## config.mk

```make
export PLATFORM = ihp-sg13g2
export DESIGN_NAME = hilo_md_sequencer_flat
export DESIGN_NICKNAME = d
export VERILOG_FILES = /design/src/rtl/hilo_md_sequencer_if.sv /design/src/rtl/hilo_md_sequencer.sv /design/src/flat_wrapper.sv
export SDC_FILE = /design/constraint.sdc
export NUM_CORES = 2
export LEC_CHECK = 0
export BUFFER_PORTS_ARGS = -buffer_cell sg13g2_buf_4
export CORE_ASPECT_RATIO = 0.5
export CORE_UTILIZATION = 55
export DETAILED_ROUTE_END_ITERATION = 10
export GPL_ROUTABILITY_DRIVEN = 0
export HOLD_SLACK_MARGIN = 0.03
export PLACE_DENSITY = 0.78
export RECOVER_POWER = 50
export SLEW_MARGIN = 10
export SYNTH_ARGS = -nofsm -noshare
export SYNTH_HDL_FRONTEND = slang
export SYNTH_SLANG_ARGS = --single-unit
```

## constraint.sdc

```tcl
create_clock -name clk -period 8.5 [get_ports clk]
set_input_delay 0.425 -clock clk [delete_from_list [all_inputs] [get_ports clk]]
set_output_delay 0.425 -clock clk [all_outputs]
set_load 0.05 [all_outputs]
```

## src/rtl/hilo_md_sequencer_if.sv

```systemverilog
// Execute-stage <-> HI/LO multiply/divide sequencer handshake.
// master = pipeline side issuing ops, slave = sequencer.
interface hilo_md_sequencer_if #(parameter int WIDTH = 32);
  logic             start_i;
  logic [1:0]       op_i;
  logic [WIDTH-1:0] a_i;
  logic [WIDTH-1:0] b_i;
  logic             cancel_i;
  logic             stall_o;
  logic             busy_o;
  logic             done_o;
  logic [WIDTH-1:0] hi_o;
  logic [WIDTH-1:0] lo_o;

  modport master (output start_i, op_i, a_i, b_i, cancel_i,
                  input  stall_o, busy_o, done_o, hi_o, lo_o);
  modport slave  (input  start_i, op_i, a_i, b_i, cancel_i,
                  output stall_o, busy_o, done_o, hi_o, lo_o);
endinterface

```

## src/rtl/hilo_md_sequencer.sv

```systemverilog
// HI/LO multiply/divide sequencer: MUL_LAT-cycle multiply or WIDTH-iteration
// restoring divide, stalling the pipeline until the result is committed.
module hilo_md_sequencer #(
  parameter int WIDTH   = 32,
  parameter int MUL_LAT = 1
) (
  input logic               clk,
  input logic               rst,
  hilo_md_sequencer_if.slave md
);
  typedef enum logic [1:0] {IDLE, MUL, DIV, DONE} state_t;

  state_t           state, stateNxt;
  logic [5:0]       cnt;
  logic             sgnOp;
  logic [WIDTH-1:0] aReg, bReg;
  logic [WIDTH-1:0] quot, rem, dvs;
  logic [WIDTH-1:0] resHi, resLo;
  logic [WIDTH-1:0] outHi, outLo;

  logic accept, mulLast, divLast, commit;
  assign accept  = (state == IDLE) && md.start_i && !md.cancel_i;
  assign mulLast = (state == MUL) && (cnt == 6'(MUL_LAT - 1));
  assign divLast = (state == DIV) && (cnt == 6'(WIDTH - 1));
  assign commit  = (state == DONE) && !md.cancel_i;

  // Multiply: operands extended to 2W so the low 2W bits are the exact product.
  logic [2*WIDTH-1:0] extA, extB, prod;
  assign extA = sgnOp ? {{WIDTH{aReg[WIDTH-1]}}, aReg} : {{WIDTH{1'b0}}, aReg};
  assign extB = sgnOp ? {{WIDTH{bReg[WIDTH-1]}}, bReg} : {{WIDTH{1'b0}}, bReg};
  assign prod = extA * extB;

  // One restoring-division step on magnitudes; diff[WIDTH] set means borrow.
  logic [WIDTH:0]   shifted, diff;
  logic             qBit;
  logic [WIDTH-1:0] remNxt, quotNxt, divQ, divR;
  logic             aNeg, bNeg, bZero;
  assign shifted = {rem, quot[WIDTH-1]};
  assign diff    = shifted - {1'b0, dvs};
  assign qBit    = !diff[WIDTH];
  assign remNxt  = qBit ? diff[WIDTH-1:0] : shifted[WIDTH-1:0];
  assign quotNxt = {quot[WIDTH-2:0], qBit};
  assign aNeg    = sgnOp && aReg[WIDTH-1];
  assign bNeg    = sgnOp && bReg[WIDTH-1];
  assign bZero   = (bReg == '0);
  assign divQ    = (aNeg ^ bNeg) ? -quotNxt : quotNxt;
  assign divR    = aNeg ? -remNxt : remNxt;

  always_ff @(posedge clk or negedge rst) begin
    if (!rst) state <= IDLE;
    else      state <= stateNxt;
  end

  always_comb begin
    stateNxt   = state;
    md.stall_o = 1'b0;
    md.busy_o  = 1'b0;
    md.done_o  = commit;
    md.hi_o    = commit ? resHi : outHi;
    md.lo_o    = commit ? resLo : outLo;
    case (state)
      IDLE: begin
        md.stall_o = accept;
        if (accept) stateNxt = md.op_i[1] ? DIV : MUL;
      end
      MUL: begin
        md.stall_o = !md.cancel_i;
        md.busy_o  = 1'b1;
        if (md.cancel_i)   stateNxt = IDLE;
        else if (mulLast)  stateNxt = DONE;
      end
      DIV: begin
        md.stall_o = !md.cancel_i;
        md.busy_o  = 1'b1;
        if (md.cancel_i)   stateNxt = IDLE;
        else if (divLast)  stateNxt = DONE;
      end
      default: stateNxt = IDLE;
    endcase
  end

  always_ff @(posedge clk or negedge rst) begin
    if (!rst) begin
      cnt   <= '0;
      sgnOp <= 1'b0;
      aReg  <= '0;
      bReg  <= '0;
      quot  <= '0;
      rem   <= '0;
      dvs   <= '0;
      resHi <= '0;
      resLo <= '0;
      outHi <= '0;
      outLo <= '0;
    end else begin
      if (accept) begin
        cnt   <= '0;
        sgnOp <= !md.op_i[0];
        aReg  <= md.a_i;
        bReg  <= md.b_i;
        rem   <= '0;
        quot  <= (!md.op_i[0] && md.a_i[WIDTH-1]) ? -md.a_i : md.a_i;
        dvs   <= (!md.op_i[0] && md.b_i[WIDTH-1]) ? -md.b_i : md.b_i;
      end
      if (state == MUL) cnt <= cnt + 6'd1;
      if (state == DIV) begin
        cnt  <= cnt + 6'd1;
        rem  <= remNxt;
        quot <= quotNxt;
      end
      if (mulLast && !md.cancel_i) begin
        resHi <= prod[2*WIDTH-1:WIDTH];
        resLo <= prod[WIDTH-1:0];
      end
      if (divLast && !md.cancel_i) begin
        resHi <= bZero ? aReg : divR;
        resLo <= bZero ? '1   : divQ;
      end
      // A cancel in DONE discards the pending result; outputs keep the old one.
      if (commit) begin
        outHi <= resHi;
        outLo <= resLo;
      end
    end
  end
endmodule

```

## src/flat_wrapper.sv

```systemverilog
// flat-port wrapper written by rule: the top's interface ports become plain ports
module hilo_md_sequencer_flat 
#(
  parameter int WIDTH   = 32,
  parameter int MUL_LAT = 1
)
  (clk, rst, md_start_i, md_op_i, md_a_i, md_b_i, md_cancel_i, md_stall_o, md_busy_o, md_done_o, md_hi_o, md_lo_o);
  hilo_md_sequencer_if #(.WIDTH(WIDTH)) md_i ();
  input logic clk;
  input logic rst;
  input wire logic [$bits(md_i.start_i)-1:0] md_start_i;
  input wire logic [$bits(md_i.op_i)-1:0] md_op_i;
  input wire logic [$bits(md_i.a_i)-1:0] md_a_i;
  input wire logic [$bits(md_i.b_i)-1:0] md_b_i;
  input wire logic [$bits(md_i.cancel_i)-1:0] md_cancel_i;
  output wire logic [$bits(md_i.stall_o)-1:0] md_stall_o;
  output wire logic [$bits(md_i.busy_o)-1:0] md_busy_o;
  output wire logic [$bits(md_i.done_o)-1:0] md_done_o;
  output wire logic [$bits(md_i.hi_o)-1:0] md_hi_o;
  output wire logic [$bits(md_i.lo_o)-1:0] md_lo_o;
  assign md_i.start_i = md_start_i;
  assign md_i.op_i = md_op_i;
  assign md_i.a_i = md_a_i;
  assign md_i.b_i = md_b_i;
  assign md_i.cancel_i = md_cancel_i;
  assign md_stall_o = md_i.stall_o;
  assign md_busy_o = md_i.busy_o;
  assign md_done_o = md_i.done_o;
  assign md_hi_o = md_i.hi_o;
  assign md_lo_o = md_i.lo_o;
  hilo_md_sequencer #(.WIDTH(WIDTH), .MUL_LAT(MUL_LAT)) u_core (.clk(clk), .rst(rst), .md(md_i));
endmodule
```

After elaboration in Yosys (flattened, before gate mapping)

Cells that the tools add are included.

$add $sub $neg: 6
Multiply operators: 1
Eq/ne operators: 7
Multiplexer cells: 31
Bitwise operators: 1
Reduce and logical (&&, ||, !) cells: 22

Operator list:

| cell                                           | count |
|---|---|
| two-way mux 32 bit                             | 17 |
| two-way mux 64 bit                             | 2 |
| negator 32 bit                                 | 4 |
| multiplier 64 x 64 -> 64 bit                   | 1 |
| subtractor 33 x 32 -> 33 bit                   | 1 |
| logical NOT 32 bit                             | 1 |
| two-way mux 6 bit                              | 3 |
| two-way mux 2 bit                              | 6 |
| logical AND 1 bit                              | 11 |
| adder 6 x 1 -> 6 bit (second input constant)   | 1 |
| == test 6 x 5 -> 1 bit (second input constant) | 1 |
| logical NOT 6 bit                              | 1 |
| != test 3 x 2 -> 1 bit (second input constant) | 2 |
| case mux 2 bit (3 select lines)                | 1 |
| == test 2 bit (second input constant)          | 2 |
| nonzero test 2 bit                             | 2 |
| logical NOT 1 bit                              | 3 |
| AND reduction 3 bit                            | 1 |
| nonzero test 3 bit                             | 1 |
| == test 2 x 1 -> 1 bit (second input constant) | 1 |
| logical NOT 2 bit                              | 1 |
| != test 2 x 1 -> 1 bit (second input constant) | 1 |
| case mux 1 bit (2 select lines)                | 1 |
| OR reduction 2 bit                             | 1 |
| 2 further kinds                                | 2 |

Register bits: 297
Input bits: 70
Output and inout bits: 67
Logic and storage cells: 80

Logic depth before layout (Yosys ltp)

Depth in word-level cells: 6
Mapped depth: 62
Mapped depth without buffers: 45

Worst setup path before layout

Ideal clock, no wire load.

Path type: register -> register
Start: reg u_core.aReg[9]
End: reg u_core.resHi[28]
Setup time: 0.122 ns
Arrival time: 6.182 ns
Data required time: 8.378 ns
Slack: 2.196 ns
Cell stages (with the launch flop): 60
Path buffers: 14
Clock period less this slack: 6.304 ns
Path through: dfrbpq_1 buf_8 buf_16 nand4_1 o21ai_1 buf_1 xor2_1 xor2_1 and3_1 buf_1 nor4_1 nor4_2 mux2_1 a221oi_1 buf_2 xor2_1 xnor2_1 xnor2_1 (+24 left out) buf_4 o21ai_1 a21oi_2 o21ai_1 a21o_1 a22oi_1 buf_4 o21ai_1 a21o_1 a21o_1 buf_1 a21oi_1 a21oi_2 a21o_1 o21ai_1 xnor2_1 o21ai_1 mux2_1

Longest elaborated chain between the ends: 4

RTL lines:

| what                         | RTL line                 | RTL |
|---|---|---|
| from (decl)                  | hilo_md_sequencer.sv:16  | `logic [WIDTH-1:0] aReg, bReg;` |
| from (signal assigned)       | hilo_md_sequencer.sv:99  | `aReg <= md.a_i;` |
| two-way mux 64 bit           | hilo_md_sequencer.sv:29  | `assign extA = sgnOp ? {{WIDTH{aReg[WIDTH-1]}}, aReg} : {{WIDTH{1'b0}}, aReg};` |
| multiplier 64 x 64 -> 64 bit | hilo_md_sequencer.sv:31  | `assign prod = extA * extB;` |
| two-way mux 32 bit           | hilo_md_sequencer.sv:111 | `if (mulLast && !md.cancel_i) begin` |
| two-way mux 32 bit           | hilo_md_sequencer.sv:115 | `if (divLast && !md.cancel_i) begin` |
| to (signal assigned)         | hilo_md_sequencer.sv:112 | `resHi <= prod[2*WIDTH-1:WIDTH];` |
| to (signal assigned)         | hilo_md_sequencer.sv:116 | `resHi <= bZero ? aReg : divR;` |
| to (decl)                    | hilo_md_sequencer.sv:18  | `logic [WIDTH-1:0] resHi, resLo;` |

Every way passes these cells. The select of a mux whose other input is x is not followed.
A chain may end at the register's enable or synchronous reset.

Worst setup path after layout

Start: reg u_core.bReg[12]
End: reg u_core.resHi[28]

Longest elaborated chain between the ends: 4
Elaborated cells between the ends (all ways): 6
Those cells by class: 1 x mul; 4 x mux; 1 x reduce/logical

RTL lines:

| what                         | RTL line                 | RTL |
|---|---|---|
| from (decl)                  | hilo_md_sequencer.sv:16  |  |
| from (signal assigned)       | hilo_md_sequencer.sv:100 | `bReg <= md.b_i;` |
| two-way mux 64 bit           | hilo_md_sequencer.sv:30  | `assign extB = sgnOp ? {{WIDTH{bReg[WIDTH-1]}}, bReg} : {{WIDTH{1'b0}}, bReg};` |
| multiplier 64 x 64 -> 64 bit | hilo_md_sequencer.sv:31  |  |
| two-way mux 32 bit           | hilo_md_sequencer.sv:111 |  |
| two-way mux 32 bit (*)       | hilo_md_sequencer.sv:115 |  |

Mark *: on every way between the ends. The rest lies on a longest branch, timed or not. The select of a mux whose other input is x is not followed.

==> impl.org <==
** Worst setup path
- At the worst endpoint, the required time is 8.65 ns.
- Across all register-to-register paths, the minimum setup slack is 0.54 ns.
- On the worst path, the slowest cell contributes a delay of 0.38 ns.
- In this run the worst path has a maximum fanout of 8.
- Tracing the worst setup path back leads to its startpoint at u_core.bReg[12].
- The startpoint identified for the worst register-to-register timing path is u_core.bReg[12].
- Measured in cells, the most critical reg-to-reg path has a length of 49.
- Bufs and invs on worst path :: 4
- STA classifies the critical path startpoint as a flip-flop.
- Worst Setup End Kind :: flip-flop
- The critical path is of the reg2reg type.
- The cell that appears most often on the critical path is sg13g2_o21ai_1.
- On the critical path, the stage with the largest delay is an instance of sg13g2_dfrbpq_1.
- Stages on worst setup path :: 49
- On the critical path the largest part of the delay comes from compound AO/OA/AOI/OAI gates.
- The critical path ends at u_core.resHi[28].
- Destination of the worst register-to-register timing path :: u_core.resHi[28]
- STA puts the critical path data arrival time at 8.11 ns.

** Route
- Metal4 wire length :: 42800 um
- Detailed-router iteration count before antenna repair :: 5
- The detailed router put a total of 171000 um of wire on Metal2.
- DR DRC count :: 0
- After detailed routing, the number of vias per cell comes to 6.80.
- Metal3 wire length :: 165000 um
- Wires add up to 382000 um.
- For this block, the initial DRC count from the detailed router was 7738.
- Top Metal Used :: Metal5
- In this run the remaining antenna-violating nets after routing total 0.
- Detailed-route via count :: 90100
- After detailed routing, the average wire length per cell comes to 28.9 um.

** Run status
- The flow ran to the end, but the final reports show violations.
- The checks that failed: fanout limit.

** Synthesis
- #FFs+latches synth :: 296
- Cell taking the most area after synthesis :: sg13g2_xnor2_1
- The share of synthesized area in the top cell type comes to 21.4%.
- In this run the cell area of the synthesized design comes to 0.154 mm2.
- Synthesis produced a netlist whose cell count is 13700.
- Synth cell types :: 37
- Ranked by total cell area, the synthesized netlist is headed by sg13g2_xnor2_1, sg13g2_nand2_1, sg13g2_dfrbpq_1, sg13g2_o21ai_1, sg13g2_xor2_1.
- By instance count, the leading cell after synthesis is sg13g2_xnor2_1.
- The most used flip-flop cell after synthesis is sg13g2_dfrbpq_1.
- The share of the Yosys chip area taken by registers is 9.43%.
- For this run, the number of Yosys warnings is 1.
- Synthesized area per cell :: 11.2 um2
- Most frequent cells after synthesis :: sg13g2_xnor2_1, sg13g2_nand2_1, sg13g2_o21ai_1, sg13g2_buf_1, sg13g2_nor2_1
- Synthesis produced a netlist with a net count of 13800.

** Cells and area
- From synthesis to final layout, the design area changed by -3.77%.
- Total number of nets in the final design :: 13300
- Final Instance Area :: 0.148 mm2
- Proportion of layout cells with a drive suffix above 1 :: 2.33%
- Once layout is complete, the utilization of the core stands at 53.4%.

** Timing
- Max-slew headroom :: 54.9%
- Setup violations remaining at the end of the flow were counted as 0.
- At the pin with the least slew margin, the transition time is 1.13 ns.
- The clock arrives with 0.00950 ns of skew.
- Final count of hold timing violations :: 0
- Max Freq :: 126 MHz
- Setup total negative slack on the finished layout was measured at 0 ns.
- Max-fanout violation count :: 1
- Across all setup checks in the final design, the least slack found is 0.537 ns.
- Final slew viol count :: 0
- Setup repair after global routing could not meet its margin everywhere.
- Clock period minus worst slack :: 7.96 ns
- Part of the cycle the worst path needs :: 93.7%

** CTS
- Number of sinks on the clock net :: 296
- For this design, the CTS-stage hold fixing added 0 buffers.
- For the worst-skew pair, the clock arrives at the later sink with an insertion delay of 0.27 ns.
- After clock tree synthesis, the clock-pin slew on the worst setup and hold paths is 0.03 ns.
- Maximum count of clock buffers along a single path :: 3
- TritonCTS Buffers :: 46
- The H-tree was split into 3 levels.
- TritonCTS built the clock tree.
- CTS placed an instance of sg13g2_buf_16 at the clock tree root.

** Worst hold path
- Min-delay worst type :: reg2reg
- Along the worst hold path, the cell count comes to 2.

** GRT
- Vias in the first global route :: 80700
- Entering global routing, the biggest net connects 9 pins.
- GRT Resource Usage Total :: 14.6%
- Total global routing overflow :: 0
- Initial antenna violation count :: 4
- First-pass GRT wire length :: 566000 um

** Die
- Overall die height :: 409 um
- The floorplan has 98 rows.
- Boundary Pins :: 137
- The die covers 0.320 mm2.
- The core region is 0.277 mm2.
- Initial core utilization :: 55.5%
- Tapcell count :: 0
- Chip Width :: 783 um

** Placement
- Number of port buffers :: 136
- Once detailed placement completed, the half-perimeter wirelength came to 325000 um.
- Dpl cell area :: 0.145 mm2
- Before CTS, the worst setup slack after placement is 0.498 ns.

** Run
- Max-cap check violation count :: 0
[final cells by class]
| type | count | area (um2) |
|---|---|---|
| antenna | 2 | 10.9 |
| clock buffer | 49 | 2220 |
| fill | 16500 | 129000 |
| inverter | 338 | 1840 |
| multi-input combinational | 11400 | 120000 |
| sequential | 296 | 14500 |
| timing repair buffer | 1134 | 9420 |
[cell families after synthesis]
group                     count (synthesis)  share of synthesized area, %
DFF                                     296                          9.43
and+or+nand+nor                        5177                          27.8
muxes                                   176                          2.08
xor gates and xnor gates               3017                          28.5
buffers and inverters                  1979                          12.6
AOI/OAI and AO/OA                      3060                          19.6
[flip-flops by register name (all words and copies together) (netlist names)]
register      count
u_core.aReg      32
u_core.bReg      31
u_core.cnt        6
u_core.dvs       32
u_core.outHi     32
u_core.outLo     32
u_core.quot      32
u_core.rem       32
u_core.resHi     32
u_core.resLo     32
u_core.sgnOp      1
u_core.state      2
[worst min-delay path by stage]
stage	start	endpoint	slack, ns
final	u_core.dvs[11]	u_core.dvs[11]	0.29
after global routing	md_cancel_i	u_core.state[1]	0.29
after CTS	md_cancel_i	u_core.state[1]	0.28
after detailed placement	u_core.dvs[16]	u_core.dvs[16]	0.28
after global placement	u_core.dvs[11]	u_core.dvs[11]	0.28
after floorplan	u_core.resHi[1]	u_core.resHi[1]	0.26
[cells in the final DEF, fill, tap and decap left out, drive strengths merged, types with 122 or more instances in the layout]
cell type	netlist	layout
buf	1641	1183
o21ai	1448	1448
inv	338	338
and2	318	318
dfrbpq	296	296
mux2	176	176
nand2	2147	2147
nor2b	186	186
xor2	749	749
a21o	284	284
nand3	232	232
a221oi	122	122
a22oi	320	320
xnor2	2268	2268
nor3	184	184
nor2	1033	1033
nand4	226	226
a21oi	886	886
or2	275	275
nand2b	297	297
[layer usage]
layer,vias to the layer above,global-route usage (%)
Metal2,41000,34.3
Metal4,210,1.88
Metal3,5090,23.3
Metal1,43800,-
Metal5,-,0.186
[repair_timing]
action	CTS	global route
setup buffers	0	59
endpoints found under the setup margin	0	7
endpoints found under the hold margin	0	0
resized for setup	0	14
[tightest hold or removal path, delay by kind of cell (launching register included)]
family | cells | cell delay (ns)
and+or+nand+nor | 1 | 0.04
AOI/OAI and AO/OA | 1 | 0.04
DFF | 1 | 0.18
[metrics by stage]
stage	hold WS [ns]	std cells
2_1_floorplan	0.262	13700
3_3_place_gp	0.275	13100
3_5_place_dp	0.285	13100
4_1_cts	0.283	13200
5_1_grt	0.290	13200
6_report	0.295	13200
Power is not shown: default switching activity piles up to over one toggle a cycle in this logic, so the estimate is an artifact.
